**config.mk**
```make
export PLATFORM = ihp-sg13g2
export DESIGN_NAME = fetch_unit
export DESIGN_NICKNAME = d
export VERILOG_FILES = /design/src/rtl/fetch_unit_pkg.sv /design/src/rtl/fetch_queue.sv /design/src/rtl/fetch_unit.sv
export SDC_FILE = /design/constraint.sdc
export NUM_CORES = 1
export LEC_CHECK = 0
export BUFFER_PORTS_ARGS = -buffer_cell sg13g2_buf_2
export CELL_PAD_IN_SITES_DETAIL_PLACEMENT = 0
export CELL_PAD_IN_SITES_GLOBAL_PLACEMENT = 1
export CORE_MARGIN = 22
export CORE_UTILIZATION = 28
export CTS_CLUSTER_DIAMETER = 100
export DETAILED_ROUTE_END_ITERATION = 10
export MAX_ROUTING_LAYER = Metal4
export PLACE_DENSITY = 0.52
export SLEW_MARGIN = 10
export SYNTH_ARGS = -nofsm -noshare
export SYNTH_HDL_FRONTEND = slang
export SYNTH_SLANG_ARGS = --single-unit
export TNS_END_PERCENT = 30
```
**constraint.sdc**
```tcl
create_clock -name clk -period 2.55 [get_ports clk]
set_input_delay 0.1275 -clock clk [delete_from_list [all_inputs] [get_ports clk]]
set_output_delay 0.1275 -clock clk [all_outputs]
set_load 0.02 [all_outputs]
```
**src/rtl/fetch_unit_pkg.sv**
```systemverilog
// Shared types and constants for the Cessie instruction fetch front end.
package fetch_unit_pkg;

    typedef logic [31:0] bus_type;

    localparam int      INSTR_BYTES      = 4;
    localparam bus_type DEFAULT_RESET_PC = 32'h0000_0000;

    typedef struct packed {
        bus_type pc;
        bus_type word;
    } instr_entry_t;

endpackage

```
**src/rtl/fetch_queue.sv**
```systemverilog
// Small synchronous FIFO with flush; head is read straight from storage.
module fetch_queue #(
    parameter  int WIDTH = 32,
    parameter  int DEPTH = 2,
    localparam int PTR_W = (DEPTH > 1) ? $clog2(DEPTH) : 1,
    localparam int CNT_W = $clog2(DEPTH + 1)
) (
    input  logic             clk,
    input  logic             rst_n,
    input  logic             push,
    input  logic [WIDTH-1:0] push_data,
    input  logic             pop,
    input  logic             flush,
    output logic [CNT_W-1:0] count,
    output logic [WIDTH-1:0] head
);

    logic [WIDTH-1:0] mem_q [DEPTH];
    logic [WIDTH-1:0] mem_d [DEPTH];
    logic [PTR_W-1:0] rd_ptr_q, rd_ptr_d;
    logic [PTR_W-1:0] wr_ptr_q, wr_ptr_d;
    logic [CNT_W-1:0] count_q, count_d;
    logic             full;
    logic             do_push;
    logic             do_pop;

    function automatic logic [PTR_W-1:0] next_ptr(input logic [PTR_W-1:0] p);
        return (32'(p) == DEPTH - 1) ? '0 : p + PTR_W'(1);
    endfunction

    assign full    = (32'(count_q) == DEPTH);
    assign do_pop  = pop && (count_q != '0) && !flush;
    // A full queue only takes a push when the head leaves in the same cycle.
    assign do_push = push && !flush && (!full || do_pop);

    always_comb begin
        mem_d    = mem_q;
        rd_ptr_d = rd_ptr_q;
        wr_ptr_d = wr_ptr_q;
        count_d  = count_q;
        if (flush) begin
            rd_ptr_d = '0;
            wr_ptr_d = '0;
            count_d  = '0;
        end else begin
            if (do_push) begin
                mem_d[wr_ptr_q] = push_data;
                wr_ptr_d        = next_ptr(wr_ptr_q);
            end
            if (do_pop) begin
                rd_ptr_d = next_ptr(rd_ptr_q);
            end
            if (do_push && !do_pop) begin
                count_d = count_q + CNT_W'(1);
            end else if (!do_push && do_pop) begin
                count_d = count_q - CNT_W'(1);
            end
        end
    end

    always_ff @(posedge clk or negedge rst_n) begin
        if (!rst_n) begin
            mem_q    <= '{default: '0};
            rd_ptr_q <= '0;
            wr_ptr_q <= '0;
            count_q  <= '0;
        end else begin
            mem_q    <= mem_d;
            rd_ptr_q <= rd_ptr_d;
            wr_ptr_q <= wr_ptr_d;
            count_q  <= count_d;
        end
    end

    assign count = count_q;
    assign head  = mem_q[rd_ptr_q];

    overflow_chk: assert property (@(posedge clk) disable iff (!rst_n)
        !(push && !flush && full && !do_pop));

endmodule

```
**src/rtl/fetch_unit.sv**
```systemverilog
// Instruction fetch front end: PC, credit-limited imem requests, response
// queue towards decode, and redirect flush with in-flight response dropping.
module fetch_unit
    import fetch_unit_pkg::*;
#(
    parameter bus_type RESET_PC        = DEFAULT_RESET_PC,
    parameter int      QUEUE_DEPTH     = 2,
    parameter int      MAX_OUTSTANDING = 2
) (
    input  logic    clk,
    input  logic    rst_n,
    output logic    imem_req_valid,
    input  logic    imem_req_ready,
    output bus_type imem_req_addr,
    input  logic    imem_rsp_valid,
    input  bus_type imem_rsp_data,
    input  logic    redirect_valid,
    input  bus_type redirect_pc,
    output logic    instr_valid,
    input  logic    instr_ready,
    output bus_type instr,
    output bus_type instr_pc
);

    localparam int OUT_W  = $clog2(MAX_OUTSTANDING + 1);
    localparam int QCNT_W = $clog2(QUEUE_DEPTH + 1);

    bus_type          fetch_pc_q, fetch_pc_d;
    logic [OUT_W-1:0] outstanding_q, outstanding_d;
    logic [OUT_W-1:0] drop_q, drop_d;

    logic [QCNT_W-1:0] q_count;
    logic [OUT_W-1:0]  tag_count;
    bus_type           tag_pc;
    instr_entry_t      q_head;
    instr_entry_t      q_push_data;
    logic              q_push;
    logic              q_pop;
    logic              req_fire;
    logic [31:0]       credit;

    // Responses still to be dropped will never occupy the queue, so they
    // do not consume credit. Valid is held low while reset is asserted.
    assign credit         = 32'(outstanding_q) - 32'(drop_q) + 32'(q_count);
    assign imem_req_valid = rst_n && (credit < 32'(QUEUE_DEPTH))
                            && (32'(outstanding_q) < 32'(MAX_OUTSTANDING));
    assign imem_req_addr  = fetch_pc_q;
    assign req_fire       = imem_req_valid && imem_req_ready;

    assign q_push      = imem_rsp_valid && (drop_q == '0) && !redirect_valid;
    assign q_pop       = instr_valid && instr_ready && !redirect_valid;
    assign q_push_data = '{pc: tag_pc, word: imem_rsp_data};

    always_comb begin
        outstanding_d = outstanding_q;
        if (req_fire && !imem_rsp_valid) begin
            outstanding_d = outstanding_q + OUT_W'(1);
        end else if (!req_fire && imem_rsp_valid) begin
            outstanding_d = outstanding_q - OUT_W'(1);
        end

        drop_d = drop_q;
        if (imem_rsp_valid && (drop_q != '0)) begin
            drop_d = drop_q - OUT_W'(1);
        end

        fetch_pc_d = fetch_pc_q;
        if (req_fire) begin
            fetch_pc_d = fetch_pc_q + 32'(INSTR_BYTES);
        end

        // Everything in flight after this edge, including a request accepted
        // in the redirect cycle, belongs to the abandoned path.
        if (redirect_valid) begin
            fetch_pc_d = {redirect_pc[31:2], 2'b00};
            drop_d     = outstanding_d;
        end
    end

    always_ff @(posedge clk or negedge rst_n) begin
        if (!rst_n) begin
            fetch_pc_q    <= RESET_PC;
            outstanding_q <= '0;
            drop_q        <= '0;
        end else begin
            fetch_pc_q    <= fetch_pc_d;
            outstanding_q <= outstanding_d;
            drop_q        <= drop_d;
        end
    end

    fetch_queue #(
        .WIDTH ($bits(instr_entry_t)),
        .DEPTH (QUEUE_DEPTH)
    ) u_instr_queue (
        .clk       (clk),
        .rst_n     (rst_n),
        .push      (q_push),
        .push_data (q_push_data),
        .pop       (q_pop),
        .flush     (redirect_valid),
        .count     (q_count),
        .head      (q_head)
    );

    fetch_queue #(
        .WIDTH (32),
        .DEPTH (MAX_OUTSTANDING)
    ) u_tag_fifo (
        .clk       (clk),
        .rst_n     (rst_n),
        .push      (req_fire),
        .push_data (fetch_pc_q),
        .pop       (imem_rsp_valid),
        .flush     (1'b0),
        .count     (tag_count),
        .head      (tag_pc)
    );

    assign instr_valid = (q_count != '0);
    assign instr       = q_head.word;
    assign instr_pc    = q_head.pc;

    tag_sync_chk: assert property (@(posedge clk) disable iff (!rst_n)
        32'(tag_count) == 32'(outstanding_q));

endmodule

```
==> impl_metrics.csv, run 1 <==
group,metric,value,unit
clock_network,cts_buffer_depth,3,
power,power_switching_share,22.9,%
cells_and_area,fillers,4507,
synthesis,avgSynthCellArea,20.6,µm²
detailed_routing,wl_per_cell,32.7,µm
cells_and_area,area_delta_synth_final,17.1,%
synthesis,synthDominantCellAreaShare,55.6,%
cells_and_area,nets,1302,
detailed_routing,drt_pass1_iterations,4,
place,gp_congestion,0.661,
power,p_leak,3100,nW
sta,tns,0,ns
detailed_routing,via_per_inst,6.05,
power,p_total,13.6,mW
power,powerDensity,582,nW/µm²
place,dp_slack,0.443,ns
clock_network,cts_made_buffers,38,
floorplan,die_area,96500,µm²
synthesis,yosysSeqAreaShare,55.6,%
place,hpwlAfterDp,31500,µm
sta,drv_fanout,0,
clock_network,cts.htree.levels,3,
floorplan,tap_cells,0,
sta,setup_slack,0.472,ns
global_route,grt_pass1_wl,60600,µm
cells_and_area,final_util,33.1,%
synthesis,yosys-top-cells-area,"dfrbpq_1, mux2_1, a21oi_1",
critical_path,crit_type,"reg2reg",
sta,skew,0.00850,ns
critical_path,crit_path_max_fanout,8,
sta,worstMarginPinSlew,0.422,ns
critical_path,cp_slowest_stage_delay,0.36,ns
synthesis,synth.most_common_cell,"dfrbpq_1",
sta,fin_crit,2.08,ns
detailed_routing,antenna_left,0,
critical_path,critical_path_arrival,2.25,ns
clock_network,holdBufCountCts,14,
clock_network,cts_tree,"built",
synthesis,yosys.area.top_type,"dfrbpq_1",
detailed_routing,wirelength,40400,µm
clock_network,postCtsSetupBuffers,0,
power,switching_power,3.11,mW
clock_network,clk_pin_slew,0.03,ns
floorplan,start_util,28.2,%
critical_path,crit_path_top_delay_cell,"nand3_1",
floorplan,fp.dieH,311,µm
sta,finalSetupViolCount,0,
synthesis,synth_ff_type,"dfrbpq_1",
worst_hold_path,hold_class,"in2reg",
global_route,grt_overflow,0,
run_status,status,"completed",
critical_path,crit_required,2.72,ns
clock_network,cts_root_buf,"buf_8",
sta,relSlewSlack,83.2,%
synthesis,synthDistinctLibCells,36,
global_route,antenna_found_initial,0,
critical_path,cp_common_cell,"nand3_1",
detailed_routing,vias,7471,
global_route,grt_usage,7.53,%
floorplan,row_count,70,
synthesis,synth_area,19900,µm²
power,power_frac_comb,23.0,%
critical_path,start_kind,"flip-flop",
power,p_seq_share,53.4,%
global_route,first_global_vias,8341,
job,max-cap-violations,0,
global_route,grt_max_degree,9,
clock_network,ctsResizeCount,0,
synthesis,synth_cells,968,
detailed_routing,drt-initial-drc-count,251,
floorplan,core,70500,µm²
cells_and_area,drive_gt1_share,17.9,%
critical_path,path_cells,"inv_2 > o21ai_1 > nand3_1 > or4_1 > nand2_2 > nand3_1 > buf_1 > mux2_1",
critical_path,end_kind,"flip-flop",
power,clock_power_share,23.7,%
place,portBuffers,161,
sta,slew_viol_final,0,
floorplan,ios,168,
clock_network,insertion_delay,0.29,ns
power,ir_worst_vdd,7.28,mV
synthesis,netlist_top_cells_count,"dfrbpq_1, mux2_1, a21oi_1",
floorplan,die_x,311,µm
synthesis,ys_ff_latch,226,
sta,hold_viol,0,
synthesis,ys.warnings.count,1,
sta,fmax,481,MHz
sta,fin_crit_sh,81.5,%
sta,rsz0062_at_grt,"no",
detailed_routing,route.detailed.drc,0,
power,internal_power,10.5,mW
cells_and_area,diodes,0,
clock_network,cts_sinks,226,
==> power groups by stage <==
stage | clock, mW | combinational [mW] | sequential (mW)
after global placement | 0 | 3.16 | 7.30
after global routing | 3.40 | 3.48 | 7.37
after detailed placement | 0 | 3.17 | 7.31
after floorplan | 0 | 2.27 | 7.12
final | 3.21 | 3.11 | 7.24
after CTS | 3.27 | 3.20 | 7.27
==> state kept, by name (all words and copies together), names as in the netlist <==
name	count
drop_q	2
imem_req_addr	30
outstanding_q	2
u_instr_queue.count	2
u_instr_queue.mem_q	124
u_instr_queue.rd_ptr_q	1
u_instr_queue.wr_ptr_q	1
u_tag_fifo.count	2
u_tag_fifo.mem_q	60
u_tag_fifo.rd_ptr_q	1
u_tag_fifo.wr_ptr_q	1
==> logic make-up (layout without fill, tap and decap cells) <==
| group | after synthesis | in the layout | share of synthesized area [%] |
|---|---|---|---|
| buf+inv | 96 | 360 | 5.74 |
| mux | 196 | 196 | 17.9 |
| xor+xnor | 14 | 14 | 1.02 |
| flops | 226 | 226 | 55.6 |
| compound gates | 154 | 154 | 7.38 |
| other cells | 1 | 4 | 0.0365 |
| simple gates | 281 | 281 | 12.3 |
==> cell type report <==
| type | instances | area [µm²] | area share, % |
|---|---|---|---|
| multi-input combinational | 645 | 7680 | 33.0 |
| tie | 4 | 29.0 | 0.125 |
| sequential | 226 | 11100 | 47.5 |
| timing repair buffer | 305 | 2750 | 11.8 |
| inverter | 12 | 67.1 | 0.288 |
| clock buffer | 43 | 1710 | 7.34 |
==> final timing paths <==
kind | start | end | slack [ns] | cells after the start
worst max-delay path | u_instr_queue.count[1] | u_tag_fifo.mem_q[17] | 0.47 | 8
max in group asynchronous | rst_n | imem_req_addr[13] | 1.03 | 7
worst min-delay path | redirect_pc[29] | imem_req_addr[29] | 0.03 | 3
min in group asynchronous | rst_n | u_instr_queue.mem_q[56] | 0.26 | 2
worst max register to register | u_instr_queue.count[1] | u_tag_fifo.mem_q[17] | 0.47 | 8
worst min register to register | u_tag_fifo.wr_ptr_q | u_tag_fifo.wr_ptr_q | 0.29 | 1
==> layout by cell type (no fill, tap or decap), types with 3 or more instances in the layout <==
| master | instances |
|---|---|
| dfrbpq_1 | 226 |
| mux2_1 | 196 |
| buf_2 | 169 |
| buf_1 | 111 |
| a21oi_1 | 104 |
| nor2_1 | 84 |
| nor2b_1 | 57 |
| nand2_1 | 41 |
| buf_16 | 32 |
| nand3_1 | 31 |
| dlygate4sd3_1 | 25 |
| o21ai_1 | 24 |
| nand2b_1 | 16 |
| a22oi_1 | 14 |
| xnor2_1 | 13 |
| nor3_1 | 12 |
| inv_1 | 11 |
| buf_8 | 11 |
| a21o_1 | 10 |
| nand3b_1 | 6 |
| or4_1 | 5 |
| or2_1 | 5 |
| nand4_1 | 5 |
| and2_1 | 4 |
| tielo | 4 |
| or3_1 | 3 |
| nor4_1 | 3 |
==> through the flow <==
step / hold WS [ns] / area, µm² / std cells
floorplan: 0.225 / 19900 / 971
global route: 0.000768 / 23300 / 1235
global placement: 0.277 / 21200 / 1167
detailed placement: 0.292 / 21200 / 1167
finish: 0.0336 / 23300 / 1235
CTS: 0.000638 / 23100 / 1224
==> worst max-delay path, delay by kind of cell, from the launching register on <==
family | cells | cell delay (ns)
flip-flops | 1 | 0.26
multiplexers | 1 | 0.17
AO/OA/AOI/OAI | 1 | 0.13
AND/OR/NAND/NOR | 4 | 1.00
buffers and inverters | 2 | 0.37
==> per-layer routing <==
metal	share of wire, %	wire, µm	track usage (%)	vias up
Metal4	0.24	96	0	0
Metal3	49	19700	9.53	22
Metal2	51	20500	12.5	3394
Metal5	0	0	-	-
Metal1	-	-	-	4055
(Power assumes the default switching activity.)
==> run 2, diff against run 1 <==
PLACE_DENSITY = 0.54   (was 0.52)
clock period = 1.7 ns   (was 2.55 ns; I/O delays follow)
==> impl_metrics.csv, run 2 (synthesis results as in run 1) <==
group,metric,value,unit
run_status,status,"completed",
global_route,antenna_found_initial,0,
critical_path,crit_path_top_delay_cell,"or2_1",
sta,hold_viol,0,
cells_and_area,final_common_cell,"dfrbpq_1",
critical_path,start_kind,"flip-flop",
global_route,grt_usage,7.68,%
detailed_routing,wirelength,41100,µm
cells_and_area,area_delta_synth_final,22.9,%
floorplan,core,70500,µm²
cells_and_area,diodes,0,
critical_path,crit_path_max_fanout,6,
critical_path,cp_slowest_stage_delay,0.23,ns
clock_network,cts_sinks,226,
place,dp_slack,0.0847,ns
critical_path,cp-startpoint,"imem_req_addr[5]",
worst_hold_path,hp-start,"redirect_pc[9]",
place,hpwlAfterDp,32000,µm
detailed_routing,drt-initial-drc-count,178,
clock_network,cts_tree,"built",
cells_and_area,largest_reg_flops,124,
critical_path,rr_startpoint,"imem_req_addr[5]",
cells_and_area,drive_gt1_share,19.0,%
cells_and_area,final_util,34.7,%
power,p_total,20.6,mW
cells_and_area,fillers,4467,
sta,worstMarginPinSlew,0.376,ns
place,portBuffers,161,
power,powerDensity,841,nW/µm²
cells_and_area,design_area,24500,µm²
sta,relSlewSlack,85.0,%
critical_path,path_delay_family,"simple AND/OR/NAND/NOR gates",
critical_path,end_kind,"flip-flop",
sta,setup_slack,0.126,ns
detailed_routing,via_per_inst,5.89,
cells_and_area,most-common-layout-cells,"dfrbpq_1, mux2_1, buf_2",
power,p_leak,3050,nW
clock_network,cts.htree.levels,3,
floorplan,ios,168,
detailed_routing,drt_pass1_iterations,4,
global_route,grt_overflow,0,
clock_network,insertion_delay,0.30,ns
clock_network,cts_buffer_depth,3,
place,place_area,21700,µm²
global_route,grt_max_degree,9,
global_route,grt_pass1_wl,61900,µm
clock_network,cts_made_buffers,38,
floorplan,die_x,311,µm
clock_network,cts_root_buf,"buf_8",
job,max-cap-violations,0,
critical_path,critical_path_arrival,1.75,ns
cells_and_area,nets,1378,
place,gp_congestion,0.668,
detailed_routing,wl_metal2,20700,µm
detailed_routing,metal3_length,20400,µm
sta,skew,0.00755,ns
cells_and_area,largest-register,"u_instr_queue.mem_q",
floorplan,fp.dieH,311,µm
global_route,first_global_vias,8672,
detailed_routing,antenna_left,0,
floorplan,die_area,96500,µm²
floorplan,row_count,70,
sta,fmax,635,MHz
sta,fin_crit_sh,92.6,%
sta,rsz0062_at_grt,"yes",
sta,finalSetupViolCount,0,
sta,drv_fanout,0,
detailed_routing,route.detailed.drc,0,
sta,fin_crit,1.57,ns
floorplan,start_util,28.2,%
critical_path,crit_type,"reg2reg",
critical_path,crit_required,1.88,ns
clock_network,clk_pin_slew,0.03,ns
power,ir_worst_vdd,20.8,mV
detailed_routing,vias,7722,
floorplan,tap_cells,0,
worst_hold_path,hold_class,"in2reg",
detailed_routing,wl_per_cell,31.3,µm
sta,slew_viol_final,0,
critical_path,path_cells,"nand4_1 > or2_1 > nor4_2 > nand3_1 > buf_2 > a21oi_1 > mux2_1 > a21o_1",
critical_path,critical_path_buf_inv_count,1,
detailed_routing,dr_wl_metal4,32,µm
sta,tns,0,ns
-- run 2: timing repair --
item                                    in CTS  in global routing
hold endpoints to repair                    93                  0
hold buffers                                61                  0
setup buffers                                0                  1
gates resized for setup                      0                  3
endpoints found under the setup margin       0                 21
-- run 2: final cells by class --
type | count | area, µm² | area share, %
Sequential cell | 226 | 11100 | 45.3
Multi-Input combinational cell | 645 | 7690 | 31.5
Timing Repair Buffer | 381 | 3880 | 15.9
Clock buffer | 42 | 1710 | 6.99
Inverter | 12 | 67.1 | 0.275
Tie cell | 4 | 29.0 | 0.119
Clock inverter | 1 | 5.44 | 0.0223
-- run 2: worst register-to-register path, delay by kind of cell, from the launching register on --
| family | cells | stage delay, ns |
|---|---|---|
| multiplexers | 1 | 0.20 |
| AO/OA/AOI/OAI | 2 | 0.29 |
| flip-flops | 1 | 0.18 |
| buffers and inverters | 1 | 0.12 |
| AND/OR/NAND/NOR | 4 | 0.68 |
-- run 2: report_power, final --
part	internal, mW	switching (mW)
Sequential	10.1	0.704
Clock	3.20	1.61
Combinational	2.53	2.40
Total	15.8	4.71
-- run 2: metal layers --
metal   part of all wire (%)  GRT usage, %  up-vias
Metal5                     0             -        -
Metal4                 0.078             0        0
Metal3                    50          9.97       18
Metal2                    50          12.5     3506
Metal1                     -             -     4198
-- run 2: worst paths after layout --
check	end	slack [ns]	depth (start not counted)
worst max-delay path	imem_req_addr[26]	0.13	8
worst min-delay path	imem_req_addr[9]	0.04	3
worst max register to register	imem_req_addr[26]	0.13	8
worst min register to register	u_tag_fifo.wr_ptr_q	0.29	1
max in group asynchronous	u_instr_queue.mem_q[26]	0.59	6
min in group asynchronous	u_tag_fifo.rd_ptr_q	0.35	3
-- run 2: stage by stage --
step / hold slack (ns) / cells
after floorplan: 0.182 / 971
after global placement: 0.254 / 1206
after detailed placement: 0.255 / 1206
after CTS: 0.00474 / 1310
after global routing: 0.0142 / 1311
final: 0.0395 / 1311
==> run 3, diff against run 2 <==
PLACE_DENSITY = 0.52   (was 0.54)
clock period = 1.5 ns   (was 1.7 ns; I/O delays follow)
==> impl_metrics.csv, run 3 (synthesis results as in run 1) <==
group,metric,value,unit
critical_path,crit_type,"reg2reg",
sta,hold_viol,0,
cells_and_area,design_area,25300,µm²
critical_path,cp_slowest_stage_delay,0.22,ns
global_route,grt_usage,7.94,%
detailed_routing,wl_per_cell,30.9,µm
cells_and_area,regArea,11100,µm²
clock_network,cts.htree.levels,3,
floorplan,start_util,28.2,%
cells_and_area,most-common-layout-cells,"dfrbpq_1, mux2_1, buf_2",
power,p_leak,3010,nW
cells_and_area,drive_gt1_share,22.0,%
clock_network,insertion_delay,0.30,ns
global_route,first_global_vias,8873,
worst_hold_path,hold_class,"in2reg",
power,clock_power_share,23.2,%
power,power_switching_share,23.0,%
critical_path,path_delay_family,"simple AND/OR/NAND/NOR gates",
detailed_routing,drt_pass1_iterations,4,
critical_path,critical_path_buf_inv_count,3,
floorplan,core,70500,µm²
run_status,violations,"setup timing",
place,dp_slack,-0.223,ns
clock_network,cts_root_buf,"buf_8",
critical_path,cp-startpoint,"outstanding_q[0]",
sta,slew_viol_final,0,
power,internal_power,18.2,mW
sta,skew,0.00707,ns
cells_and_area,multiInputGateArea,7770,µm²
critical_path,start_kind,"flip-flop",
critical_path,end_kind,"flip-flop",
detailed_routing,route.detailed.drc,0,
critical_path,path_cells,"nand2b_2 > a21o_1 > and3_2 > or4_1 > nand2_2 > buf_1 > nand3_1 > buf_8 > buf_8 > mux2_1",
floorplan,die_x,311,µm
job,max-cap-violations,0,
clock_network,cts_sinks,226,
global_route,antenna_found_initial,0,
sta,tns,-0.0139,ns
critical_path,rr_startpoint,"outstanding_q[0]",
sta,fin_crit,1.51,ns
critical_path,crit_required,1.68,ns
critical_path,cp_common_cell,"buf_8",
critical_path,crit_path_top_delay_cell,"or4_1",
floorplan,tap_cells,0,
place,hpwlAfterDp,32800,µm
floorplan,fp.dieH,311,µm
critical_path,crit_path_max_fanout,8,
sta,relSlewSlack,89.2,%
detailed_routing,drt-initial-drc-count,233,
sta,drv_fanout,0,
place,place_area,22200,µm²
sta,finalSetupViolCount,6,
detailed_routing,antenna_left,0,
global_route,grt_max_degree,9,
power,ir_worst_vdd,8.01,mV
cells_and_area,area_delta_synth_final,27.1,%
floorplan,die_area,96500,µm²
cells_and_area,largest_reg_flops,124,
power,powerDensity,935,nW/µm²
floorplan,ios,168,
power,switching_power,5.45,mW
cells_and_area,diodes,0,
sta,fin_crit_sh,100,%
clock_network,cts_buffer_depth,3,
worst_hold_path,hp-start,"instr_ready",
detailed_routing,via_per_inst,5.79,
detailed_routing,vias,7859,
cells_and_area,fillers,4421,
detailed_routing,wirelength,42000,µm
global_route,grt_overflow,0,
clock_network,cts_tree,"built",
sta,worstMarginPinSlew,0.270,ns
floorplan,row_count,70,
clock_network,clk_pin_slew,0.03,ns
sta,rsz0062_at_grt,"yes",
global_route,grt_pass1_wl,64100,µm
cells_and_area,nets,1425,
cells_and_area,final_common_cell,"dfrbpq_1",
critical_path,critical_path_arrival,1.68,ns
power,power_frac_comb,24.9,%
place,gp_congestion,0.656,
run_status,status,"complete, but fails checks",
cells_and_area,largest-register,"u_instr_queue.mem_q",
power,p_seq_share,52.0,%
clock_network,cts_made_buffers,38,
place,portBuffers,161,
sta,fmax,664,MHz
sta,setup_slack,-0.00543,ns
==> run 3: cell count changes in the layout (fill, tap and decap cells not counted), moves of 4 or more <==
cell	previous run	this run
buf_1	124	139
buf_16	33	38
dfrbpq_1	226	222
buf_8	20	31
dfrbpq_2	0	4
buf_2	177	191
==> run 3: worst paths after layout <==
| check | endpoint | slack, ns | depth (start not counted) |
|---|---|---|---|
| min reg2reg | u_tag_fifo.wr_ptr_q | 0.29 | 1 |
| max in group asynchronous | u_tag_fifo.mem_q[56] | 0.35 | 6 |
| min in group asynchronous | u_instr_queue.mem_q[62] | 0.16 | 2 |
| min | u_instr_queue.rd_ptr_q | 0.06 | 4 |
| max reg2reg | u_tag_fifo.mem_q[8] | -0.005 | 10 |
| max | u_tag_fifo.mem_q[8] | -0.005 | 10 |
==> run 3: power by group through the flow <==
stage               Clock [mW]  Sequential (mW)  Combinational (mW)
floorplan                    0             12.1                3.86
global placement             0             12.3                5.77
detailed placement           0             12.4                5.78
CTS                       5.57             12.3                6.01
global route              5.81             12.5                6.55
finish                    5.48             12.3                5.88
==> run 3: what timing repair did <==
item | CTS | global route
setup buffers | 6 | 7
endpoints found under the setup margin | 71 | 104
pin swaps | 8 | 19
gates resized for setup | 24 | 15
hold endpoints to repair | 94 | 0
hold buffers | 64 | 0
==> run 3: per-layer routing <==
| metal | GRT usage, % | vias to the layer above | routed length, µm |
|---|---|---|---|
| Metal2 | 13.0 | 3522 | 21100 |
| Metal4 | 0 | 0 | 304 |
| Metal5 | - | - | 0 |
| Metal3 | 10.2 | 37 | 20600 |
| Metal1 | - | 4300 | - |
==> run 3: cell type report <==
class,instances,share of cell area (%)
Tie cell,4,0.115
Multi-Input combinational cell,645,30.7
Clock inverter,1,0.0215
Timing Repair Buffer,428,18.3
Inverter,12,0.265
Sequential cell,226,43.8
Clock buffer,42,6.76
==> run 3: tightest hold or removal path, cell delays in order <==
cell     delay (ns)
buf_2          0.08
nand2_1        0.06
xor2_1         0.08
nor2_1         0.03
==> run 3: stage by stage <==
| stage | hold slack (ns) | instances | total power [mW] | utilization, % |
|---|---|---|---|---|
| 2_1_floorplan | 0.172 | 971 | 16.0 | - |
| 3_3_place_gp | 0.249 | 1237 | 18.1 | 31.5 |
| 3_5_place_dp | 0.251 | 1239 | 18.1 | 31.5 |
| 4_1_cts | 0.0312 | 1351 | 23.9 | 35.7 |
| 5_1_grt | 0.0338 | 1358 | 24.9 | 35.9 |
| 6_report | 0.0577 | 1358 | 23.6 | 35.9 |
